<file path="config.mk">
export PLATFORM = ihp-sg13g2
export DESIGN_NAME = mem_byte_sequencer
export DESIGN_NICKNAME = d
export VERILOG_FILES = /design/src/rtl/mem_seq_pkg.sv /design/src/rtl/mem_load_extend.sv /design/src/rtl/mem_byte_sequencer.sv
export SDC_FILE = /design/constraint.sdc
export NUM_CORES = 1
export LEC_CHECK = 0
export BUFFER_PORTS_ARGS = -buffer_cell sg13g2_buf_2
export CAP_MARGIN = 20
export CORE_UTILIZATION = 35
export DETAILED_ROUTE_END_ITERATION = 16
export PLACE_DENSITY_LB_ADDON = 0.3
export SLEW_MARGIN = 20
export SYNTH_ARGS = -nofsm -noshare
export SYNTH_HDL_FRONTEND = slang
export SYNTH_SLANG_ARGS = --single-unit
export TNS_END_PERCENT = 100
</file>
<file path="constraint.sdc">
create_clock -name CLK -period 3 [get_ports CLK]
set_clock_uncertainty 0.05 [all_clocks]
set_input_delay 0.75 -clock CLK [delete_from_list [all_inputs] [get_ports CLK]]
set_output_delay 0.75 -clock CLK [all_outputs]
set_load 0.01 [all_outputs]
</file>
<file path="src/rtl/mem_seq_pkg.sv">
// Shared definitions for the byte-serial memory sequencer: size codes,
// FSM state encoding and the request byte-count helper.
package mem_seq_pkg;

  localparam logic [1:0] SZ_BYTE = 2'b00;
  localparam logic [1:0] SZ_HALF = 2'b01;
  localparam logic [1:0] SZ_WORD = 2'b10;

  typedef enum logic [2:0] {
    IDLE,
    RD_ADDR,
    RD_CAP,
    WR,
    DONE
  } state_t;

  // Reserved size code 11 behaves as a word.
  function automatic logic [2:0] byte_count(input logic [1:0] size);
    case (size)
      SZ_BYTE: byte_count = 3'd1;
      SZ_HALF: byte_count = 3'd2;
      default: byte_count = 3'd4;
    endcase
  endfunction

endpackage

</file>
<file path="src/rtl/mem_load_extend.sv">
// Combinational zero/sign extension of assembled load bytes.
// Sign extension is built only when MEM_SEQ_SIGNEXT_EN is defined.
module mem_load_extend
  import mem_seq_pkg::*;
#(
  parameter int DATA_W = 32
) (
  input  logic [DATA_W-1:0] raw,
  input  logic [1:0]        size,
  input  logic              sign_en,
  output logic [DATA_W-1:0] ext
);

  logic fill_b;
  logic fill_h;

`ifdef MEM_SEQ_SIGNEXT_EN
  assign fill_b = sign_en & raw[7];
  assign fill_h = sign_en & raw[15];
`else
  logic unused_sign;
  assign unused_sign = sign_en;
  assign fill_b      = 1'b0;
  assign fill_h      = 1'b0;
`endif

  always_comb begin
    ext = raw;
    case (size)
      SZ_BYTE: ext = {{(DATA_W-8){fill_b}}, raw[7:0]};
      SZ_HALF: ext = {{(DATA_W-16){fill_h}}, raw[15:0]};
      default: ext = raw;
    endcase
  end

endmodule

</file>
<file path="src/rtl/mem_byte_sequencer.sv">
// Byte-serial RAM access sequencer with big-endian ordering and MFA/MOC
// handshake. Define MEM_SEQ_SIGNEXT_EN to enable signed sub-word loads.
module mem_byte_sequencer
  import mem_seq_pkg::*;
#(
  parameter int ADDR_W = 8,
  parameter int DATA_W = 32
) (
  input  logic              CLK,
  input  logic              RESET,
  input  logic              MFA,
  input  logic              RW,
  input  logic [1:0]        SIZE,
  input  logic              SIGNED,
  input  logic [ADDR_W-1:0] ADDR,
  input  logic [DATA_W-1:0] WDATA,
  output logic [DATA_W-1:0] RDATA,
  output logic              MOC,
  output logic              RAM_EN,
  output logic              RAM_WE,
  output logic [ADDR_W-1:0] RAM_ADDR,
  output logic [7:0]        RAM_WDATA,
  input  logic [7:0]        RAM_RDATA
);

  state_t state;
  state_t next_state;

  logic [1:0]        cnt;
  logic [1:0]        nm1;
  logic [1:0]        size_q;
  logic              sign_q;
  logic [ADDR_W-1:0] base_q;
  logic [DATA_W-1:0] wdata_q;
  logic [DATA_W-1:0] rbuf;
  logic [DATA_W-1:0] rbuf_shift;
  logic [DATA_W-1:0] ext;
  logic [DATA_W-1:0] rdata_q;

  logic [2:0]        n_req;
  logic [1:0]        nm1_req;
  logic [ADDR_W-1:0] base_req;
  logic [1:0]        wsel;
  logic              last;
  logic              accept;

  assign n_req      = byte_count(SIZE);
  assign nm1_req    = 2'(n_req - 3'd1);
  assign last       = (cnt == nm1);
  assign accept     = (state == IDLE) && MFA;
  assign rbuf_shift = {rbuf[DATA_W-9:0], RAM_RDATA};
  assign wsel       = nm1 - cnt;

  always_comb begin
    base_req = ADDR;
    case (SIZE)
      SZ_BYTE: base_req = ADDR;
      SZ_HALF: base_req = {ADDR[ADDR_W-1:1], 1'b0};
      default: base_req = {ADDR[ADDR_W-1:2], 2'b00};
    endcase
  end

  always_ff @(posedge CLK or negedge RESET) begin
    if (!RESET) state <= IDLE;
    else        state <= next_state;
  end

  always_comb begin
    next_state = state;
    RAM_EN     = 1'b0;
    RAM_WE     = 1'b0;
    MOC        = 1'b0;
    case (state)
      IDLE: begin
        if (MFA) next_state = RW ? RD_ADDR : WR;
      end
      RD_ADDR: begin
        RAM_EN     = 1'b1;
        next_state = RD_CAP;
      end
      RD_CAP: begin
        next_state = last ? DONE : RD_ADDR;
      end
      WR: begin
        RAM_EN = 1'b1;
        RAM_WE = 1'b1;
        if (last) next_state = DONE;
      end
      DONE: begin
        MOC = 1'b1;
        if (!MFA) next_state = IDLE;
      end
      default: next_state = IDLE;
    endcase
  end

  always_ff @(posedge CLK or negedge RESET) begin
    if (!RESET) begin
      cnt     <= '0;
      nm1     <= '0;
      size_q  <= '0;
      sign_q  <= 1'b0;
      base_q  <= '0;
      wdata_q <= '0;
      rbuf    <= '0;
      rdata_q <= '0;
    end else begin
      if (accept) begin
        cnt     <= '0;
        nm1     <= nm1_req;
        size_q  <= SIZE;
        sign_q  <= SIGNED;
        base_q  <= base_req;
        wdata_q <= WDATA;
        rbuf    <= '0;
      end
      if (state == RD_CAP) begin
        rbuf <= rbuf_shift;
        cnt  <= cnt + 2'd1;
        // Load result is registered from the shifted buffer on DONE entry.
        if (last) rdata_q <= ext;
      end
      if (state == WR) cnt <= cnt + 2'd1;
    end
  end

  mem_load_extend #(
    .DATA_W (DATA_W)
  ) u_extend (
    .raw     (rbuf_shift),
    .size    (size_q),
    .sign_en (sign_q),
    .ext     (ext)
  );

  assign RDATA     = rdata_q;
  assign RAM_ADDR  = base_q + ADDR_W'(cnt);
  assign RAM_WDATA = (state == WR) ? wdata_q[{wsel, 3'b000} +: 8] : 8'h00;

endmodule

</file>
==> summary.md, run 1 <==
| Metric | Value |
|---|---|
| Fin cells | `581` |
| Core area | `24470 sq um` |
| CP peak stage delay | `410 ps` |
| Final setup vio count | `0` |
| Max Freq | `0.3838 GHz` |
| Port bufs | `104` |
| Clock Latency Late Sink | `290 ps` |
| Syn Area/Cell | `20.28 sq um` |
| RSZ-0062 raised after global routing | `false` |
| CP Data Arrival Time | `1810 ps` |
| Crit path max fanout | `8` |
| Status | `finished with violations` |
| Number of max-slew violations in the final report | `0` |
| Hold Vio Cnt, Final | `0` |
| First-pass GRT wire length | `25750 um` |
| Area taken by multi-input logic gates | `3253 sq um` |
| CP top delay family | `XOR/XNOR gates` |
| Die area | `37330 sq um` |
| GRT overflow | `0` |
| GPL Wtd Cong | `0.5055` |
| Unique cell type count in the Yosys netlist | `27` |
| Reg-to-Reg Start | `state[0]` |
| Clock sinks | `104` |
| Post-route DRC violation count | `0` |
| Max-fanout violation count | `1` |
| Pre-antenna DRT Iters | `4` |
| Origin of the worst setup path | `nm1[1]` |
| Critical path launch point type | `register` |
| Vias per cell | `6.048` |
| Pleak | `937.8 nW` |
| Ant. Diodes | `0` |
| Clock period minus worst slack | `2605 ps` |
| Initial Util | `35.79%` |
| DRT antenna net count | `0` |
| Share of cells above drive strength 1 | `21.69%` |
| Register area | `5095 sq um` |
| Syn Inst Count | `432` |
| Initial detailed-routing violation count | `114` |
| Layout area overhead | `20.38%` |
| GR Util All Layers | `6.096%` |
| CP dominant cell by count | `xnor2_1` |
| Pin count of the biggest net entering global routing | `17` |
| Worst-path clk slew | `30 ps` |
| Drt total wl | `16760 um` |
| TritonCTS Buffers | `17` |
| Clk buf depth | `2` |
| Worst slew pin tran | `531.3 ps` |
| CP Class | `register to output pin` |
| Critical Path Stages | `5` |
| #FFs+latches synth | `104` |
| Hold Crit Depth | `2` |
| WP buf/inv | `1` |
| Sequential element share of the synthesized area | `58.16%` |
| Failing checks | `fanout limit` |
| # Taps | `0` |
| Hold Path Class | `register to register` |
| Number of gates resized after cts | `0` |
| CTS tree | `built` |
| Setup Buffers After CTS | `0` |
| Worst vdd ir | `7449 uV` |
| Max Cap Viol | `0` |
| Initial antenna violation count | `0` |
| Max_slew headroom | `78.81%` |
| Synth warnings | `1` |
| Critical Path RT | `2200 ps` |
| Nets@finish | `630` |
| Syn_nets | `487` |
| Crit path capture type | `output pin` |
| I/O Pins | `106` |
| Worst Min Path Start | `RDATA[14]` |
| Root buf cell | `buf_8` |
| Via count | `3514` |
| H-tree Lvls | `4` |
| Critical-path top delay cell | `xnor2_1` |
| Die Span X | `193.2 um` |
| Hold_buf cts | `0` |
| Std-Cell Rows | `41` |
| Final worst path period share | `86.85%` |
| Post-synth top flop | `dfrbpq_1` |
| Fillers | `1464` |
| Mapped Area | `8760 sq um` |
| CP cell instances | `xnor2_1, xnor2_1, nor3_1, nor4_1, buf_2` |
| Final setup TNS | `0 ps` |
| FF-to-FF path depth | `6` |
| Vias in the first global route | `3822` |
| DP HPWL | `13120 um` |
| DIE HEIGHT | `193.2 um` |
| Pwr Density | `574.7 nW/um^2` |
| Routed len/inst | `28.84 um` |
| Placed Cells | `556` |
stage by stage:
step / total power [mW] / utilization [%] / setup slack (ps) / hold slack, ps / cell area, sq um
after floorplan: 4.296 / - / 1242 / 237.4 / 8760
final: 6.060 / 43.09 / 394.5 / 234.2 / 10550
after detailed placement: 4.888 / 39.85 / 705.6 / 227.5 / 9752
after CTS: 6.125 / 43.09 / 359.8 / 236.6 / 10550
after global placement: 4.840 / 39.85 / 718.5 / 228.6 / 9752
after global routing: 6.407 / 43.09 / 143.8 / 245.7 / 10550
synth_stat cells, types with 7 or more instances:
cell | instances | share of area (%)
nand2_1 | 16 | 1.3
and2_1 | 31 | 3.2
nand3_1 | 7 | 0.72
o21ai_1 | 29 | 3.0
a21o_1 | 25 | 3.6
mux2_1 | 56 | 12
nor3_1 | 26 | 2.7
dfrbpq_1 | 104 | 58
xnor2_1 | 7 | 1.2
xor2_1 | 7 | 1.2
inv_1 | 15 | 0.93
a22oi_1 | 16 | 2.0
nor4_1 | 8 | 0.99
buf_1 | 12 | 0.99
nor2_1 | 19 | 1.6
nand2b_1 | 19 | 2.0
buf_2 | 11 | 1.1
per-layer routing:
metal	wire length [um]	global-route usage, %	vias up
Metal1	-	-	1871
Metal2	8834	14.91	1598
Metal3	7624	9.952	45
Metal4	299	0	0
Metal5	0	0	-
where the power goes:
| group | internal, mW | switching, mW |
|---|---|---|
| combinational | 0.900 | 0.911 |
| clock | 0.806 | 0.406 |
| sequential | 2.76 | 0.275 |
| total | 4.47 | 1.59 |
path summary, 6_finish.rpt:
kind,endpoint,slack (ps)
min in group asynchronous,wdata_q[6],650
max,RAM_WDATA[1],390
min,RDATA[14],230
max in group asynchronous,RDATA[29],1520
min reg2reg,RDATA[14],230
max reg2reg,wdata_q[10],1340
cells by family (layout without fill, tap and decap cells):
family / count (synthesis) / in the layout / synth area share (%)
compound gates: 73 / 73 / 8.921
flops: 104 / 104 / 58.16
xor+xnor: 14 / 14 / 2.320
simple gates: 139 / 139 / 14.29
buf+inv: 46 / 195 / 4.702
mux: 56 / 56 / 11.60
cells in the final DEF, fill, tap and decap left out, types with 2 or more instances in the layout:
master	n
o21ai_1	29
xnor2_1	7
nor2_1	19
nand2b_1	19
buf_1	49
buf_16	16
and3_1	2
nand3_1	7
nor2b_1	3
nand4_1	4
inv_1	23
dfrbpq_1	104
nor4_1	8
buf_2	105
nand2_1	16
and2_1	31
xor2_1	7
mux2_1	56
nor3_1	26
a21o_1	25
a21oi_1	3
a22oi_1	16
cell type report:
| cell class | instances | share of cell area, % |
|---|---|---|
| inverter | 15 | 0.7743 |
| multi-input combinational | 282 | 30.85 |
| sequential | 104 | 48.31 |
| clock inverter | 8 | 0.4129 |
| clock buffer | 17 | 7.106 |
| timing repair buffer | 155 | 12.54 |
registers in the layout, summed over array words and instances (netlist names):
name	count
base_q	8
nm1	2
RDATA	32
size_q	1
state	3
wdata_q	32
rbuf	24
cnt	2
worst reg2reg max path: stages, from the launching register on:
cell	delay (ps)
dfrbpq_1	270
nor2_1	150
nand3b_1	260
buf_1	240
buf_1	210
buf_1	210
mux2_1	170
Note: power is estimated with default switching activity, not from simulation.
==> run 2: changes to the inputs <==
clock period = 3.27 ns   (was 3 ns; I/O delays follow)
==> run 2 against run 1 <==
Effect of this change:
- the run still ends with fanout limit unresolved
- register-to-register slack better by 230 ps
- count of clock-buffer cells in the layout did not move
- combinational power decreased by 8%
- cell count shrank 0.17%
- core utilization down 0.067 points
- final area decreased by 0.15%
- flip-flop and latch count stayed put
- non-clock buffer count down 1
- setup slack gained 170 ps
- sequential power decreased by 8.6%
- critical path type unchanged
- critical endpoint unchanged
- largest power group unchanged
==> summary.md, run 2 (same netlist as run 1, synthesis figures left out) <==
| Metric | Value |
|---|---|
| Status | `finished with violations` |
| Failing checks | `fanout limit` |
| Crit path max fanout | `8 (unchanged)` |
| # Taps | `0 (unchanged)` |
| Final setup TNS | `0 ps (unchanged)` |
| Die Span X | `193.2 um (unchanged)` |
| Initial Util | `35.79% (unchanged)` |
| Vias in the first global route | `3889 (+1.8%)` |
| CP Data Arrival Time | `1840 ps (+30 ps)` |
| Final setup vio count | `0 (unchanged)` |
| Max_slew headroom | `79.45% (+0.63 points)` |
| RSZ-0062 raised after global routing | `false` |
| Clock sinks | `104 (unchanged)` |
| Root buf cell | `buf_8` |
| Final worst path period share | `82.79%` |
| Metal2 usage | `14.94% (+0.024 points)` |
| Routed len/inst | `28.69 um (-0.53%)` |
| Via count | `3507 (-0.20%)` |
| CP Class | `register to output pin` |
| DIE HEIGHT | `193.2 um (unchanged)` |
| GRT Metal4 Usage | `0% (unchanged)` |
| Worst-path clk slew | `30 ps (about the same)` |
| Max Freq | `0.3694 GHz` |
| Pin count of the biggest net entering global routing | `17 (unchanged)` |
| Number of max-slew violations in the final report | `0 (unchanged)` |
| Pre-antenna DRT Iters | `4 (unchanged)` |
| Pwr Density | `527.1 nW/um^2 (-8.3%)` |
| Power Total | `5.549 mW (-8.4%)` |
| Initial detailed-routing violation count | `148 (+30%)` |
| Drt total wl | `16640 um (-0.70%)` |
| Metal3 global-route usage | `10.18% (+0.22 points)` |
| GPL Wtd Cong | `0.5071 (+0.32%)` |
| Max-fanout violation count | `1 (unchanged)` |
| Setup Buffers After CTS | `0 (unchanged)` |
| Hold_buf cts | `0 (unchanged)` |
| Hold Vio Cnt, Final | `0 (unchanged)` |
| Max Cap Viol | `0 (unchanged)` |
| Share of cells above drive strength 1 | `21.38% (-0.31 points)` |
| GRT overflow | `0 (unchanged)` |
| Nets@finish | `629 (-0.16%)` |
| I/O Pins | `106 (unchanged)` |
| Clock Latency Late Sink | `300 ps (about the same)` |
| Critical Path RT | `2400 ps (+200 ps)` |
| Final Util | `43.02% (-0.067 points)` |
| Worst slew pin tran | `515.4 ps (-15.90 ps)` |
| Clock period minus worst slack | `2707 ps` |
| Post-route DRC violation count | `0 (unchanged)` |
| Clk buf depth | `2 (unchanged)` |
| Critical path launch point type | `register` |
| First-pass GRT wire length | `25950 um (+0.78%)` |
| Pleak | `943.3 nW (+0.59%)` |
| H-tree Lvls | `4 (unchanged)` |
| Commonest non-fill, non-tap cells in the layout | `104 x dfrbpq_1, 104 x buf_2, 56 x mux2_1` |
| DRT antenna net count | `0 (unchanged)` |
| Vias per cell | `6.047 (about the same)` |
| TritonCTS Buffers | `17 (unchanged)` |
| GRT Max-Usage Layer | `Metal2` |
| Worst vdd ir | `9159 uV (+23%)` |
| Die area | `37330 sq um (unchanged)` |
| DP HPWL | `13100 um (-0.16%)` |
| GR Util All Layers | `6.164% (+0.068 points)` |
| Core area | `24470 sq um (unchanged)` |
| Hold Path Class | `register to register` |
| Ant. Diodes | `0 (unchanged)` |
| CTS tree | `built` |
| Crit path capture type | `output pin` |
| Layout area overhead | `20.20%` |
| Initial antenna violation count | `0 (unchanged)` |
| Number of gates resized after cts | `0 (unchanged)` |
| Port bufs | `104 (unchanged)` |
| Std-Cell Rows | `41 (unchanged)` |
-- run 2: cell count changes in the layout (fill, tap and decap cells not counted) --
| cell | delta |
|---|---|
| buf_4 | -1 |
| buf_1 | +1 |
| buf_2 | -1 |
-- run 2: report_power, final --
group / switching, mW / internal (mW) / total (mW)
Clock: 0.366 / 0.739 / 1.11
Sequential: 0.251 / 2.53 / 2.78
Combinational: 0.841 / 0.818 / 1.66
Total: 1.46 / 4.09 / 5.55
-- run 2: metrics by stage --
step	instance area [sq um]	instances	hold slack (ps)	worst slack [ps]
5_1_grt	10530	580	255.4	357.9
4_1_cts	10530	580	240.0	564.1
2_1_floorplan	8760	432	237.4	1445
3_5_place_dp	9736	555	231.1	901.6
3_3_place_gp	9736	555	229.9	927.3
6_report	10530	580	238.2	562.9
-- run 2: area by class of cell --
cell class | instances | area (sq um)
Clock buffer | 17 | 749.3
Inverter | 15 | 81.65
Sequential cell | 104 | 5095
Timing Repair Buffer | 154 | 1306
Fill cell | 1465 | 13950
Multi-Input combinational cell | 282 | 3253
Clock inverter | 8 | 43.55
-- run 2: final timing paths --
| check | startpoint | endpoint | depth (start not counted) | slack (ps) |
|---|---|---|---|---|
| max in group asynchronous | RESET | rbuf[18] | 4 | 1730 |
| hold / removal | RDATA[14] | RDATA[14] | 2 | 240 |
| setup reg to reg | state[0] | rbuf[2] | 7 | 1570 |
| hold reg to reg | RDATA[14] | RDATA[14] | 2 | 240 |
| setup / recovery | nm1[1] | RAM_WDATA[1] | 5 | 560 |
| min in group asynchronous | RESET | cnt[0] | 2 | 890 |
-- run 2: critical path, cell delays in order, from the launching register on --
cell      delay [ps]
dfrbpq_1         280
xnor2_1          380
xnor2_1          410
nor3_1            90
nor4_1           230
buf_2            150
-- run 2: layer usage --
| layer | routed length (um) | vias to the layer above |
|---|---|---|
| Metal1 | - | 1867 |
| Metal2 | 8858 | 1599 |
| Metal3 | 7643 | 39 |
| Metal4 | 135 | 2 |
| Metal5 | 2 | - |
==> run 3: changes to the inputs <==
clock period = 2.45 ns   (was 3.27 ns; I/O delays follow)
==> run 3 against run 2 <==
Effect of this change:
- the flow still finishes with violations (fanout limit)
- die area did not move
- global-route usage is essentially flat
- clock power rose by 33%
- count of clock-buffer cells in the layout unchanged
- via count grew 0.20%
- largest cell class unchanged
==> summary.md, run 3 (same netlist as run 1, synthesis figures left out) <==
| Metric | Value |
|---|---|
| Number of gates resized after cts | `0 (unchanged)` |
| Most common cell after layout, fill and taps aside | `buf_2` |
| Comb power frac | `30.1% (+0.2 points)` |
| Die area | `37330 sq um (unchanged)` |
| Number of max-slew violations in the final report | `0 (unchanged)` |
| # Taps | `0 (unchanged)` |
| H-tree Lvls | `4 (unchanged)` |
| WP buf/inv | `3 (+2)` |
| Area taken by multi-input logic gates | `3253 sq um (unchanged)` |
| Nets@finish | `636 (+1.1%)` |
| Worst vdd ir | `11810 uV (+29%)` |
| Worst-path clk slew | `30 ps (about the same)` |
| Clk buf depth | `2 (unchanged)` |
| I/O Pins | `106 (unchanged)` |
| Drt total wl | `16750 um (+0.63%)` |
| Status | `finished with violations` |
| Pleak | `934.0 nW (-0.99%)` |
| CP cell instances | `xnor2_1, buf_2, buf_1, mux2_1, nor2_1, nor4_1, buf_2` |
| Setup Buffers After CTS | `0 (unchanged)` |
| Metal2 Wirelength | `9017 um (+1.8%)` |
| CP top delay family | `buffers and inverters` |
| Root buf cell | `buf_8` |
| Crit path capture type | `output pin` |
| Failing checks | `fanout limit` |
| Crit path max fanout | `8 (unchanged)` |
| Initial Util | `35.79% (unchanged)` |
| Max-fanout violation count | `1 (unchanged)` |
| Routed len/inst | `28.53 um (-0.57%)` |
| DP HPWL | `13330 um (+1.8%)` |
| DRT antenna net count | `0 (unchanged)` |
| Switching share of power | `26.13% (-0.15 points)` |
| Share of cells above drive strength 1 | `21.64% (+0.26 points)` |
| Max Freq | `0.4416 GHz` |
| Internal power | `5.475 mW (+34%)` |
| Routed length on Metal3 | `7519 um (-1.6%)` |
| CP dominant cell by count | `buf_2` |
| Clock sinks | `104 (unchanged)` |
| Hold slack | `236.1 ps (-2.161 ps)` |
| WL Metal4 | `208 um (+54%)` |
| Core area | `24470 sq um (unchanged)` |
| CP Data Arrival Time | `1600 ps (-240 ps)` |
| Final setup TNS | `0 ps (unchanged)` |
| CTS tree | `built` |
| Vias in the first global route | `3832 (-1.5%)` |
| Hold Path Class | `register to register` |
| Vias per cell | `5.986 (-1.0%)` |
| Register area | `5095 sq um (unchanged)` |
| Layout area overhead | `20.84%` |
| GRT overflow | `0 (unchanged)` |
| Std-Cell Rows | `41 (unchanged)` |
| Final setup vio count | `0 (unchanged)` |
| Pre-antenna DRT Iters | `4 (unchanged)` |
| Initial detailed-routing violation count | `150 (+1.4%)` |
| CP Class | `register to output pin` |
| Clock Latency Late Sink | `300 ps (about the same)` |
| First-pass GRT wire length | `25730 um (-0.86%)` |
| Via count | `3514 (+0.20%)` |
| Pin count of the biggest net entering global routing | `17 (unchanged)` |
| GPL Wtd Cong | `0.5043 (-0.55%)` |
| CP peak stage delay | `270 ps (-140 ps)` |
| Ant. Diodes | `0 (unchanged)` |
| Clock period minus worst slack | `2264 ps` |
| Commonest non-fill, non-tap cells in the layout | `107 x buf_2, 104 x dfrbpq_1, 56 x mux2_1` |
| Clock share of power | `19.9% (about the same)` |
| Port bufs | `104 (unchanged)` |
| Hold Vio Cnt, Final | `0 (unchanged)` |
| Post-route DRC violation count | `0 (unchanged)` |
| Reg power frac | `50.0% (-0.2 points)` |
| Worst slew pin tran | `498.8 ps (-16.54 ps)` |
| Fillers | `1472 (+0.48%)` |
| Die Span X | `193.2 um (unchanged)` |
| Net Sw Power | `1.937 mW (+33%)` |
| DIE HEIGHT | `193.2 um (unchanged)` |
| Critical path launch point type | `register` |
| Initial antenna violation count | `0 (unchanged)` |
| TritonCTS Buffers | `17 (unchanged)` |
| Final worst path period share | `92.43%` |
| Pwr Density | `700.2 nW/um^2 (+33%)` |
| Critical Path RT | `1790 ps (-610 ps)` |
| RSZ-0062 raised after global routing | `false` |
| Max Cap Viol | `0 (unchanged)` |
| Max_slew headroom | `80.11% (+0.66 points)` |
| Hold_buf cts | `0 (unchanged)` |
| GR Util All Layers | `6.117% (-0.047 points)` |
| Critical-path top delay cell | `dfrbpq_1` |
[run 3: changes by cell type in the layout (fill, tap and decap cells not counted), sizes merged]
cell  previous run  this run
buf            171       178
[run 3: worst paths after layout]
kind                       startpoint      endpoint  slack, ps  depth (start not counted)
min reg2reg                 RDATA[14]     RDATA[14]        240                          2
min in group asynchronous       RESET   wdata_q[22]        510                          1
max in group asynchronous       RESET     RDATA[10]       1280                          4
max reg2reg                  state[0]    wdata_q[7]        910                          6
max                            nm1[1]  RAM_WDATA[0]        190                          7
min                         RDATA[14]     RDATA[14]        240                          2
[run 3: through the flow]
stage	total power [mW]	worst slack [ps]	area (sq um)	instances	utilization (%)
global placement	5.909	346.9	9776	560	39.94
finish	7.412	185.6	10590	587	43.25
global route	7.841	44.78	10590	587	43.25
detailed placement	5.982	365.9	9776	560	39.94
floorplan	5.260	830.0	8760	432	-
CTS	7.479	33.03	10570	585	43.18
[run 3: metal layers]
metal,GRT usage (%),share of wire [%]
Metal5,0,0
Metal4,0,1.2
Metal3,9.933,45
Metal2,15.03,54
[run 3: cell type report]
type / count / area share [%]
clock buffer: 17 / 7.079
timing repair buffer: 161 / 12.87
sequential: 104 / 48.13
clock inverter: 8 / 0.4114
inverter: 15 / 0.7713
multi-input combinational: 282 / 30.73
[run 3: power groups by stage]
stage / clock network (mW) / registers, mW / logic [mW]
after floorplan: 0 / 3.65 / 1.61
after global routing: 1.57 / 3.78 / 2.49
after detailed placement: 0 / 3.73 / 2.25
after CTS: 1.51 / 3.72 / 2.25
after global placement: 0 / 3.72 / 2.19
final: 1.48 / 3.70 / 2.23
[run 3: worst register-to-register path, delay by kind of cell (launching register included)]
family / cells / stage delay, ps
and+or+nand+nor: 2 / 390
muxes: 1 / 170
DFF: 1 / 260
buffers and inverters: 3 / 560
